`config.mk`:
```
export PLATFORM = ihp-sg13g2
export DESIGN_NAME = div_unit_flat
export DESIGN_NICKNAME = d
export VERILOG_FILES = /design/src/rtl/div_unit_if.sv /design/src/rtl/div_unit.sv /design/src/flat_wrapper.sv
export SDC_FILE = /design/constraint.sdc
export NUM_CORES = 1
export LEC_CHECK = 0
export ABC_AREA = 1
export BUFFER_PORTS_ARGS = -buffer_cell sg13g2_buf_2
export CORE_MARGIN = 20
export CORE_UTILIZATION = 28
export CTS_CLUSTER_SIZE = 6
export DETAILED_ROUTE_END_ITERATION = 8
export PLACE_DENSITY = 0.52
export SLEW_MARGIN = 20
export SYNTH_ARGS = -nofsm -noshare
export SYNTH_HDL_FRONTEND = slang
export SYNTH_SLANG_ARGS = --single-unit
```
`constraint.sdc`:
```
create_clock -name clk -period 9.2 [get_ports clk]
set_input_delay 1.84 -clock clk [delete_from_list [all_inputs] [get_ports clk]]
set_output_delay 1.84 -clock clk [all_outputs]
set_load 0.02 [all_outputs]
```
`src/rtl/div_unit_if.sv`:
```
// Request/response bundle between a client and the div_unit divider.
// The client drives start/a/b; the divider returns hi/lo plus its status flags.
interface div_unit_if;
    logic        start;
    logic [31:0] a;
    logic [31:0] b;
    logic [31:0] hi;
    logic [31:0] lo;
    logic        busy;
    logic        done;
    logic        div_zero;

    modport master (
        output start, a, b,
        input  hi, lo, busy, done, div_zero
    );

    modport slave (
        input  start, a, b,
        output hi, lo, busy, done, div_zero
    );
endinterface

```
`src/rtl/div_unit.sv`:
```
// 32-bit signed restoring divider (MIPS DIV semantics), one quotient bit per clock.
// Define DIV_ZERO_EXC_EN to flag and short-circuit division by zero.
module div_unit (
    input  logic       clk,
    input  logic       reset,
    div_unit_if.slave  bus
);

    typedef enum logic [1:0] {
        IDLE   = 2'd0,
        RUN    = 2'd1,
        FINISH = 2'd2
    } state_t;

    state_t      state;
    logic [31:0] quo;
    logic [31:0] divisor;
    logic [31:0] rem;
    logic [5:0]  count;
    logic        sign_a;
    logic        sign_b;
    logic [31:0] hi_q;
    logic [31:0] lo_q;
    logic        busy_q;
    logic        done_q;

    logic [31:0] mag_a;
    logic [31:0] mag_b;
    logic [32:0] trial;
    logic [32:0] diff;
    logic        fit;
    logic [31:0] rem_next;
    logic [31:0] quo_next;

    // Magnitudes are unsigned, so -2^31 maps cleanly onto 0x80000000.
    assign mag_a = bus.a[31] ? (~bus.a + 32'd1) : bus.a;
    assign mag_b = bus.b[31] ? (~bus.b + 32'd1) : bus.b;

    // One restoring step: the 33-bit trial never overflows because rem < divisor <= 2^31.
    always_comb begin
        trial    = {rem, quo[31]};
        diff     = trial - {1'b0, divisor};
        fit      = ~diff[32];
        rem_next = fit ? diff[31:0] : trial[31:0];
        quo_next = {quo[30:0], fit};
    end

`ifdef DIV_ZERO_EXC_EN
    logic div_zero_q;
    assign bus.div_zero = div_zero_q;
`else
    assign bus.div_zero = 1'b0;
`endif

    always_ff @(posedge clk) begin
        if (reset) begin
            state   <= IDLE;
            quo     <= 32'd0;
            divisor <= 32'd0;
            rem     <= 32'd0;
            count   <= 6'd0;
            sign_a  <= 1'b0;
            sign_b  <= 1'b0;
            hi_q    <= 32'd0;
            lo_q    <= 32'd0;
            busy_q  <= 1'b0;
            done_q  <= 1'b0;
`ifdef DIV_ZERO_EXC_EN
            div_zero_q <= 1'b0;
`endif
        end else begin
            done_q <= 1'b0;
`ifdef DIV_ZERO_EXC_EN
            div_zero_q <= 1'b0;
`endif
            case (state)
                IDLE: begin
                    if (bus.start) begin
`ifdef DIV_ZERO_EXC_EN
                        if (bus.b == 32'd0) begin
                            busy_q     <= 1'b1;
                            done_q     <= 1'b1;
                            div_zero_q <= 1'b1;
                            state      <= FINISH;
                        end else
`endif
                        begin
                            quo     <= mag_a;
                            divisor <= mag_b;
                            sign_a  <= bus.a[31];
                            sign_b  <= bus.b[31];
                            rem     <= 32'd0;
                            count   <= 6'd0;
                            busy_q  <= 1'b1;
                            state   <= RUN;
                        end
                    end
                end
                RUN: begin
                    quo   <= quo_next;
                    rem   <= rem_next;
                    count <= count + 6'd1;
                    // The 32nd step writes the signed results directly from the step outputs.
                    if (count == 6'd31) begin
                        lo_q   <= (sign_a ^ sign_b) ? (~quo_next + 32'd1) : quo_next;
                        hi_q   <= sign_a ? (~rem_next + 32'd1) : rem_next;
                        done_q <= 1'b1;
                        state  <= FINISH;
                    end
                end
                FINISH: begin
                    busy_q <= 1'b0;
                    state  <= IDLE;
                end
                default: begin
                    busy_q <= 1'b0;
                    state  <= IDLE;
                end
            endcase
        end
    end

    assign bus.hi   = hi_q;
    assign bus.lo   = lo_q;
    assign bus.busy = busy_q;
    assign bus.done = done_q;

endmodule

```
`src/flat_wrapper.sv`:
```
// flat-port wrapper written by rule: the top's interface ports become plain ports
module div_unit_flat 
  (clk, reset, bus_start, bus_a, bus_b, bus_hi, bus_lo, bus_busy, bus_done, bus_div_zero);
  div_unit_if bus_i ();
  input  logic clk;
  input  logic reset;
  input wire logic [$bits(bus_i.start)-1:0] bus_start;
  input wire logic [$bits(bus_i.a)-1:0] bus_a;
  input wire logic [$bits(bus_i.b)-1:0] bus_b;
  output wire logic [$bits(bus_i.hi)-1:0] bus_hi;
  output wire logic [$bits(bus_i.lo)-1:0] bus_lo;
  output wire logic [$bits(bus_i.busy)-1:0] bus_busy;
  output wire logic [$bits(bus_i.done)-1:0] bus_done;
  output wire logic [$bits(bus_i.div_zero)-1:0] bus_div_zero;
  assign bus_i.start = bus_start;
  assign bus_i.a = bus_a;
  assign bus_i.b = bus_b;
  assign bus_hi = bus_i.hi;
  assign bus_lo = bus_i.lo;
  assign bus_busy = bus_i.busy;
  assign bus_done = bus_i.done;
  assign bus_div_zero = bus_i.div_zero;
  div_unit u_core (.clk(clk), .reset(reset), .bus(bus_i));
endmodule
```
## Word level (Yosys, flattened, before mapping)

Cells that the tools add are included.

- Memories kept: 0
- Word-level logic and storage cells: 53
- Bits in latches: 0
- Flip-flop bits (word level): 172
- Input port bits: 67
- Memory bits (read-only): 0
- RAM bits: 0

- Div/mod/pow operators: 0
- $add $sub $neg: 6
- Shifts and indexed selects: 0
- Bitwise gates (word level): 7
- Multiplexer cells: 17
- Order comparisons: 0
- Reduce and logical (&&, ||, !) cells: 8
- Multipliers: 0
- Equal/unequal tests: 4

Operators by type and width:

| kind | number |
|---|---|
| $mux W32 | 7 |
| $add A32 B1 Y32 const B | 4 |
| $not A32 Y32 | 4 |
| $pmux W32 S2 | 2 |
| $sub A33 B32 Y33 | 1 |
| $pmux W6 S2 | 1 |
| $reduce_and A2 Y1 | 5 |
| $add A6 B1 Y6 const B | 1 |
| $eq A6 B5 Y1 const B | 1 |
| $mux W6 | 1 |
| $mux W2 | 2 |
| $pmux W2 S2 | 1 |
| $eq A2 B1 Y1 const B | 1 |
| $logic_not A2 Y1 | 1 |
| $mux W1 | 2 |
| $ne A2 B1 Y1 const B | 1 |
| $ne A2 B2 Y1 const B | 1 |
| $not A1 Y1 | 2 |
| $pmux W1 S2 | 1 |
| $reduce_bool A2 Y1 | 1 |
| $reduce_or A2 Y1 | 1 |
| $xor A1 B1 Y1 | 1 |

## Logic depth before layout (Yosys ltp)

Gate-level depths: netlist (run 1).

- Word-level depth: 5
- Depth in mapped cells: 46
- Gate-level depth less buffers: 46

## Worst setup path after synthesis (run 1)

Ideal clock, no wire load.

- Path kind: input to register
- Start point: input port bus_a[1]
- End point: register u_core.quo[30]
- Data required time: 9.074 ns
- Setup slack: 4.633 ns
- Stages: 30
- Arrival: 4.441 ns
- Path through: or3_1 -> or2_1 -> nor3_1 -> nand2_1 -> or2_1 -> or2_1 -> nor2_1 -> inv_1 -> nor3_1 -> nand2b_1 -> nor2_1 -> inv_1 -> nor2_1 -> inv_1 -> nor3_1 -> nand3_1 -> nor2_1 -> nand2_1 -> nor4_1 -> nor2b_1 -> inv_1 -> nor2_1 -> inv_1 -> nor2_1 -> nand3b_1 -> nand2_1 -> xor2_1 -> a21oi_1 -> o21ai_1 -> a21oi_1

- Longest elaborated chain between the ends: 5

Ends and longest elaborated chain:

| item | line | RTL |
|---|---|---|
| start: declaration | flat_wrapper.sv:8 | `input wire logic [$bits(bus_i.a)-1:0] bus_a;` |
| $not A32 Y32 | div_unit.sv:36 | `assign mag_a = bus.a[31] ? (~bus.a + 32'd1) : bus.a;` |
| $add A32 B1 Y32 | div_unit.sv:36 |  |
| $mux W32 | div_unit.sv:36 |  |
| $mux W32 | div_unit.sv:78 | `if (bus.start) begin` |
| $pmux W32 S2 | div_unit.sv:76 | `case (state)` |
| end signal: assignment | div_unit.sv:88 | `quo <= mag_a;` |
| end signal: assignment | div_unit.sv:100 | `quo <= quo_next;` |
| end: declaration | div_unit.sv:16 | `logic [31:0] quo;` |

No other way between the ends. The select of a mux whose other input is x is not followed.
A chain may end at the register's enable or synchronous reset.

## Worst setup path in the final report (run 1)

- Start point: register u_core.divisor[0]
- End point: register u_core.hi_q[27], in the netlist u_core.bus.hi[27]

- Longest elaborated chain between the ends: 5

Ends and longest elaborated chain:

| item | line | RTL |
|---|---|---|
| start: declaration | div_unit.sv:17 | `logic [31:0] divisor;` |
| start signal: assignment | div_unit.sv:89 | `divisor <= mag_b;` |
| $sub A33 B32 Y33 (*) | div_unit.sv:42 | `diff = trial - {1'b0, divisor};` |
| $mux W32 (*) | div_unit.sv:44 | `rem_next = fit ? diff[31:0] : trial[31:0];` |
| $not A32 Y32 | div_unit.sv:106 | `hi_q <= sign_a ? (~rem_next + 32'd1) : rem_next;` |
| $add A32 B1 Y32 | div_unit.sv:106 |  |
| $mux W32 (*) | div_unit.sv:106 |  |
| end signal: assignment | div_unit.sv:106 |  |
| end: declaration | div_unit.sv:22 | `logic [31:0] hi_q;` |

Every way passes the cells marked *; elsewhere a longest branch is shown, timed or not.

==> results_dict.tcl, run 1 <==
set metrics [dict create \
    status "finished, violations left" \
    violations "max-fanout violations" \
    grt_pass1_wl_mm 74.3 \
    htreeDepth 5 \
    timing_worst_setup_path_type "flop to flop" \
    p_switching_mw 1.75 \
    clock_latency_ns 0.38 \
    crit_top_cell "nand2_2" \
    cts_sinks 172 \
    comb_power_share_pct 52.3 \
    synth_top_area_share_pct 41.2 \
    numCtsBuffers 49 \
    drc 0 \
    clock_power_share_pct 19.2 \
    setup_viol_count_final 0 \
    cts_tree "built" \
    ys.flop_type "dfrbpq_1" \
    holdCritPathClass "flop to flop" \
    taps 0 \
    drive_gt1_share_pct 11.4 \
    drt_iter0_markers 349 \
    final_cell_mix "nand2_1 (259), a21oi_1 (200), dfrbpq_1 (172), tiehi (172), inv_1 (166)" \
    final_antenna_net_count 0 \
    core_um2 71400 \
    worst-path-max-fanout 8 \
    num_rows 70 \
    fillCellCount 4829 \
    worstPathArrival_ns 5.26 \
    required_ns 9.45 \
    grt_pass1_vias 11194 \
    utilization_pct 34.5 \
    timing.final.crit_share_pct 54.5 \
    cp-end-kind "flop" \
    cts_root_buf "buf_8" \
    synth_seq_area_share_pct 41.2 \
    power_density_nw_per_um2 167 \
    hpwl_mm 39.3 \
    fin_skew_ns 0.00871 \
    max_freq_ghz 0.200 \
    vdd_ir_drop_max_mv 4.81 \
    grt_antenna_before_repair 0 \
    yosysUniqueCellTypes 34 \
    p_seq_share_pct 28.6 \
    overflow 0 \
    synth_warnings 1 \
    hold_path_depth 2 \
    grt_max_degree 17 \
    synth_top_area_cell "dfrbpq_1" \
    ioPinCount 134 \
    power.internal_mw 2.36 \
    drt_wl_total_mm 48.4 \
    cts_setup_buffers 0 \
    maxCapViolCount 0 \
    nNetsFinal 1981 \
    p_leak_nw 3000 \
    gp_congestion 0.503 \
    reg2reg_depth 41 \
    setup_tns_ns 0 \
    num_antenna_cells 0 \
    layout_commonest_cell "nand2_1" \
    finalCriticalPeriod_ns 5.01 \
    slowest_stage "nand4_1" \
    cts_resized 0 \
    worst_pin_slew_ns 0.522 \
    max_stage_delay_ns 0.31 \
    postSynthAreaPerCell_um2 13.3 \
    swShare_pct 42.5 \
    slew_headroom_pct 79.2 \
    hold_violations 0 \
    drv_slew 0 \
    port_buffers 132 \
    yosys-top-cells-area "dfrbpq_1 (41%), nand2_1 (9.2%), a21oi_1 (8.9%)" \
    avgRoutedWirePerCell_um 25.1 \
    area_delta_synth_final_pct 20.4 \
    crit_path_start_kind "flop" \
    cts_buffer_depth 3 \
    drt_pass1_iterations 4 \
    hold_buffers 0 \
    path_clk_slew_ns 0.03 \
    dieArea_um2 96200 \
    syn_inst 1535 \
    rsz0062_at_grt "no" \
    ys_seq_elements 172 \
    gr-usage-all-layers_pct 6.55 \
    initial_core_util_pct 28.6 \
    die_h_um 310 \
    via_per_inst 5.52 \
    drv_fanout 1 \
    netlist_area_um2 20400 \
    num_vias 10624 \
    die_x_um 310 \
]
==> critical path: cells and delay by family (launching register included) <==
kind / cells / cell delay, ns
and+or+nand+nor: 34 / 3.55
AOI/OAI and AO/OA: 3 / 0.52
buffers and inverters: 3 / 0.42
DFF: 1 / 0.22
xor gates and xnor gates: 1 / 0.19
==> routing by layer <==
layer   up-vias  track usage [%]  routed length, um
Metal5        -                0                  0
Metal4        0                0                541
Metal3       95             11.7              23300
Metal2     4781             14.8              24500
Metal1     5748                -                  -
==> through the flow <==
stage               instance area [um2]  instances  setup WS, ns  hold WS, ns  total power [mW]
global route                      24600       1924          3.54        0.322              4.44
CTS                               24600       1924          4.15        0.305              4.13
finish                            24600       1924          4.19        0.305              4.12
detailed placement                23000       1863          3.91        0.295              3.34
floorplan                         21700       1706          4.63        0.263              2.76
global placement                  23000       1863          3.97        0.292              3.32
==> synthesized netlist by cell type (all sizes together), types with 12 or more instances <==
library cell  instances
buf                  82
nor2b                22
xnor2               109
a21oi               200
a22oi                67
nand2b               21
nor3                 19
dfrbpq              172
nor2                165
nand2               280
a21o                 12
xor2                 29
nand3                42
inv                 158
o21ai               113
==> state kept, by name, indices dropped and copies added (netlist names) <==
signal           count
u_core.bus.busy      1
u_core.count         6
u_core.bus.lo       32
u_core.state         2
u_core.rem          32
u_core.quo          32
u_core.divisor      32
u_core.bus.done      1
u_core.sign_b        1
u_core.bus.hi       32
u_core.sign_a        1
==> final cells by class <==
cell class              count  area (um2)  area share [%]
clock inverters            12        65.3           0.265
clock buffers              49        1500            6.11
flip-flops and latches    172        8430            34.2
tie cells                 173        1260            5.10
inverters                 158         867            3.52
repair buffers            239        1970            8.02
multi-input cells        1121       10500            42.7
==> power groups by stage <==
stage                     sequential (mW)  combinational (mW)  clock (mW)
after floorplan                      1.17                1.59           0
after global placement               1.18                2.14           0
after detailed placement             1.19                2.15           0
after CTS                            1.18                2.16       0.796
after global routing                 1.18                2.43       0.832
final                                1.18                2.15       0.790
==> cell families after synthesis <==
| family | after synthesis | share of synthesized area (%) |
|---|---|---|
| DFF | 172 | 41.2 |
| buffers and inverters | 240 | 7.25 |
| xor gates and xnor gates | 138 | 9.80 |
| AOI/OAI and AO/OA | 394 | 18.3 |
| other | 2 | 0.0710 |
| and+or+nand+nor | 589 | 23.3 |
==> final timing paths <==
check,from,to,slack [ns]
worst max-delay path,u_core.divisor[0],u_core.bus.hi[27],4.19
worst min-delay path,u_core.rem[29],u_core.rem[29],0.31
worst max register to register,u_core.divisor[0],u_core.bus.hi[27],4.19
worst min register to register,u_core.rem[29],u_core.rem[29],0.31
Note: power is estimated with default switching activity, not from simulation.
==> run 2: changes to the inputs <==
--- a/config.mk
+++ b/config.mk
@@ -11,7 +11,7 @@
 export CORE_UTILIZATION = 28
 export CTS_CLUSTER_SIZE = 6
 export DETAILED_ROUTE_END_ITERATION = 8
-export PLACE_DENSITY = 0.52
+export PLACE_DENSITY = 0.54
 export SLEW_MARGIN = 20
 export SYNTH_ARGS = -nofsm -noshare
 export SYNTH_HDL_FRONTEND = slang
==> constraint.sdc (replaced) <==
create_clock -name clk -period 4.2 [get_ports clk]
set_input_delay 0.84 -clock clk [delete_from_list [all_inputs] [get_ports clk]]
set_output_delay 0.84 -clock clk [all_outputs]
set_load 0.02 [all_outputs]
==> results_dict.tcl, run 2 (synthesis gave the netlist of run 1 again) <==
set metrics [dict create \
    crit_top_cell "nand2_2" \
    final_cell_mix "nand2_1 (254), a21oi_1 (197), buf_1 (184)" \
    die_h_um 310 \
    setup_viol_count_final 0 \
    slew_headroom_pct 79.4 \
    nNetsFinal 2077 \
    drt_wl_total_mm 49.3 \
    timing_worst_setup_path_type "flop to flop" \
    metal4_length_um 563 \
    timing.final.crit_share_pct 98.5 \
    rsz0062_at_grt "yes" \
    die_x_um 310 \
    holdCritPathClass "flop to flop" \
    htreeDepth 5 \
    wirelength_metal2_mm 25.7 \
    gp_congestion 0.501 \
    crit_buf_inv 4 \
    grt_antenna_before_repair 0 \
    finalCriticalPeriod_ns 4.14 \
    taps 0 \
    grt_pass1_wl_mm 75.7 \
    max_stage_delay_ns 0.19 \
    worst_pin_slew_ns 0.516 \
    grt_pass1_vias 11454 \
    numCtsBuffers 49 \
    dieArea_um2 96200 \
    fin_skew_ns 0.0130 \
    ioPinCount 134 \
    drt_iter0_markers 383 \
    final_antenna_net_count 0 \
    path_clk_slew_ns 0.03 \
    cts_buffer_depth 3 \
    drv_slew 0 \
    crit_path_start_kind "flop" \
    wl_metal3_mm 23.0 \
    cts_root_buf "buf_8" \
    num_rows 70 \
    status "finished, violations left" \
    num_vias 10970 \
    num_antenna_cells 0 \
    initial_core_util_pct 28.6 \
    drc 0 \
    worstPathArrival_ns 4.40 \
    dpl_cell_area_um2 23600 \
    via_per_inst 5.43 \
    drive_gt1_share_pct 12.9 \
    maxCapViolCount 0 \
    avgRoutedWirePerCell_um 24.4 \
    hpwl_mm 39.7 \
    max_freq_ghz 0.242 \
    drv_fanout 1 \
    clock_latency_ns 0.39 \
    violations "max-fanout violations" \
    worst-path-max-fanout 6 \
    hold_buffers 0 \
    grt_max_degree 17 \
    cts_tree "built" \
    cts_sinks 172 \
    drt_pass1_iterations 4 \
    area_delta_synth_final_pct 24.6 \
    stdcell_area_um2 25500 \
    overflow 0 \
    layout_commonest_cell "nand2_1" \
    hold_violations 0 \
    cp_top_family "simple AND/OR/NAND/NOR gates" \
    required_ns 4.46 \
    port_buffers 132 \
    cp-end-kind "flop" \
    core_um2 71400 \
    gr-usage-all-layers_pct 6.63 \
    slowest_stage "dfrbpq_2" \
]
[run 2: path summary, 6_finish.rpt]
kind | endpoint | slack, ns | startpoint | cells past startpoint
max | u_core.bus.hi[30] | 0.06 | u_core.divisor[1] | 46
min reg2reg | u_core.bus.busy | 0.29 | u_core.state[1] | 1
max reg2reg | u_core.bus.hi[30] | 0.06 | u_core.divisor[1] | 46
min | u_core.bus.busy | 0.29 | u_core.state[1] | 1
[run 2: layer usage]
layer	up-vias	GRT usage, %	share of wire, %
Metal1	5945	-	-
Metal2	4910	15.3	52
Metal3	110	11.5	47
Metal4	5	0.0132	1.1
Metal5	-	0	0.041
[run 2: area by class of cell]
cell class | instances | area (um2)
timing repair buffer | 335 | 2730
sequential | 172 | 8430
tie | 173 | 1260
clock inverter | 12 | 65.3
multi-input combinational | 1121 | 10600
inverter | 158 | 873
clock buffer | 49 | 1500
fill | 4805 | 45900
[run 2: per-stage QoR]
stage / hold slack [ns] / util (%) / cells / worst slack [ns] / TNS (ns)
4_1_cts: 0.291 / 35.2 / 1994 / 0.0954 / 0
3_5_place_dp: 0.280 / 33.0 / 1933 / -0.0599 / -0.0732
2_1_floorplan: 0.263 / - / 1706 / 0.571 / 0
3_3_place_gp: 0.271 / 33.0 / 1933 / 0.0460 / 0
5_1_grt: 0.320 / 35.7 / 2020 / -0.274 / -5.96
6_report: 0.287 / 35.7 / 2020 / 0.0618 / 0
[run 2: repair_timing]
action,4_1_cts,5_1_grt
setup buffers,0,27
gates resized for setup,0,33
hold endpoints to repair,0,0
endpoints found under the setup margin,0,37
Power of run 2 is not shown: default switching activity piles up to over one toggle a cycle in this logic, so the estimate is an artifact.
==> run 3: changes to the inputs <==
--- a/config.mk
+++ b/config.mk
@@ -5,13 +5,12 @@
 export SDC_FILE = /design/constraint.sdc
 export NUM_CORES = 1
 export LEC_CHECK = 0
-export ABC_AREA = 1
 export BUFFER_PORTS_ARGS = -buffer_cell sg13g2_buf_2
 export CORE_MARGIN = 20
 export CORE_UTILIZATION = 28
 export CTS_CLUSTER_SIZE = 6
 export DETAILED_ROUTE_END_ITERATION = 8
-export PLACE_DENSITY = 0.54
+export PLACE_DENSITY = 0.53
 export SLEW_MARGIN = 20
 export SYNTH_ARGS = -nofsm -noshare
 export SYNTH_HDL_FRONTEND = slang
==> results_dict.tcl, run 3 <==
set metrics [dict create \
    status "finished, violations left" \
    violations "max-fanout violations" \
    synth_top_area_cell "dfrbpq_1" \
    worstPathArrival_ns 3.75 \
    hold_buffers 0 \
    drv_fanout 1 \
    rsz0062_at_grt "no" \
    fillCellCount 5781 \
    yosysUniqueCellTypes 37 \
    grt_pass1_vias 12910 \
    postSynthAreaPerCell_um2 13.3 \
    timing.final.ws_setup_ns 0.617 \
    post-place-ws_ns 0.645 \
    power.total_mw 5.24 \
    grt_max_degree 17 \
    cts_setup_buffers 0 \
    cts_buffer_depth 3 \
    synth_top_area_share_pct 34.8 \
    setup_tns_ns 0 \
    synth_compound_area_share_pct 15.6 \
    timing.final.crit_share_pct 85.3 \
    synth_mux_area_share_pct 0.674 \
    yosys-top-cells-area "dfrbpq_1 (35%), xnor2_1 (7.5%), nor2_1 (6.1%)" \
    htreeDepth 5 \
    taps 0 \
    hold_violations 0 \
    drt_wl_total_mm 60.7 \
    holdCritPathClass "flop to flop" \
    num_antenna_cells 0 \
    synth-simple-area-share_pct 28.6 \
    worst_pin_slew_ns 0.653 \
    port_buffers 132 \
    ys.flop_type "dfrbpq_1" \
    die_x_um 334 \
    fin_skew_ns 0.00792 \
    slew_headroom_pct 74.0 \
    ioPinCount 134 \
    cts_root_buf "buf_16" \
    overflow 0 \
    netlist_area_um2 24200 \
    hpwl_mm 50.5 \
    grt_pass1_wl_mm 91.1 \
    num_rows 77 \
    layout_commonest_cell "nor2_1" \
    power_density_nw_per_um2 189 \
    synth_comb_area_leader "simple AND/OR/NAND/NOR gates" \
    max_freq_ghz 0.279 \
    p_leak_nw 3710 \
    final_antenna_net_count 0 \
    core_um2 85500 \
    numCtsBuffers 49 \
    nNetsFinal 2127 \
    required_ns 4.37 \
    clock_latency_ns 0.30 \
    vdd_ir_drop_max_mv 5.31 \
    initial_core_util_pct 28.4 \
    num_vias 12600 \
    synth_seq_area_share_pct 34.8 \
    drt_pass1_iterations 5 \
    setup_viol_count_final 0 \
    final_cell_mix "nor2_1 (205), dfrbpq_1 (172), tiehi (172)" \
    finalCriticalPeriod_ns 3.58 \
    cts_sinks 172 \
    cts_resized 0 \
    path_clk_slew_ns 0.02 \
    synth_warnings 1 \
    gp_congestion 0.523 \
    drv_slew 0 \
    via_per_inst 6.09 \
    yosys.cell_count.top_type "nor2_1" \
    utilization_pct 32.5 \
    crit_path_start_kind "flop" \
    timing_worst_setup_path_type "flop to flop" \
    gr-usage-all-layers_pct 7.02 \
    cts_tree "built" \
    area_delta_synth_final_pct 14.6 \
    worst-path-max-fanout 8 \
    drc 0 \
    ys_seq_elements 172 \
    dieArea_um2 112000 \
    avgRoutedWirePerCell_um 29.3 \
    syn_inst 1829 \
    timing.hold.ws_ns 0.283 \
    synthXorXnorAreaFrac_pct 10.2 \
    drive_gt1_share_pct 9.90 \
    grt_antenna_before_repair 0 \
    cp-end-kind "flop" \
    synth_common_cells "nor2_1 (205), buf_1 (186), dfrbpq_1 (172)" \
    drt_iter0_markers 661 \
    maxCapViolCount 0 \
    die_h_um 334 \
]
==> run 3: worst paths after layout <==
path | end | slack, ns | from | depth (start not counted)
max | u_core.bus.hi[28] | 0.62 | u_core.divisor[8] | 14
min | u_core.bus.hi[12] | 0.28 | u_core.bus.hi[12] | 2
min reg2reg | u_core.bus.hi[12] | 0.28 | u_core.bus.hi[12] | 2
max reg2reg | u_core.bus.hi[28] | 0.62 | u_core.divisor[8] | 14
==> run 3: area by class of cell <==
| type | count | area (um2) | area share, % |
|---|---|---|---|
| multi-input cells | 1344 | 13400 | 48.1 |
| flip-flops and latches | 172 | 8430 | 30.3 |
| clock buffers | 49 | 2220 | 8.00 |
| repair buffers | 261 | 2140 | 7.71 |
| tie cells | 173 | 1260 | 4.52 |
| inverters | 59 | 321 | 1.16 |
| clock inverters | 12 | 65.3 | 0.235 |
==> run 3: worst max-delay path: stages, from the launching register on <==
cell and delay, ns:
dfrbpq_1 0.22, nor2b_1 0.31, nor3_1 0.12, nor3_2 0.13, a21o_1 0.19, nand4_1 0.32, a221oi_1 0.40, nand2_1 0.39
or4_1 0.28, nand3_1 0.07, nand4_1 0.23, nor4_2 0.38, nand3b_1 0.21, nand3b_1 0.13, nand3_1 0.07
==> run 3: metal layers <==
metal | wire, um | global-route usage [%] | share of wire (%) | vias to the layer above
Metal3 | 30300 | 12.8 | 50 | 289
Metal4 | 1620 | 0 | 2.7 | 8
Metal2 | 28600 | 15.5 | 47 | 5755
Metal5 | 111 | 0 | 0.18 | -
Metal1 | - | - | - | 6548
==> run 3: metrics by stage <==
stage | std cells | instance area, um2
2_1_floorplan | 2000 | 25500
3_3_place_gp | 2009 | 25500
3_5_place_dp | 2009 | 25500
4_1_cts | 2070 | 27800
5_1_grt | 2070 | 27800
6_report | 2070 | 27800
==> run 3: power by group <==
part	internal, mW	total, mW	switching, mW
clock network	1.70	2.36	0.663
logic	0.204	0.542	0.338
registers	2.28	2.34	0.0536
==> run 3: cell families (layout without fill, tap and decap cells) <==
logic type             Yosys count  after routing
XOR/XNOR                       170            170
flip-flops                     172            172
multiplexers                     9              9
buffers and inverters          311            381
other                            2            173
AND/OR/NAND/NOR                784            784
AO/OA/AOI/OAI                  381            381
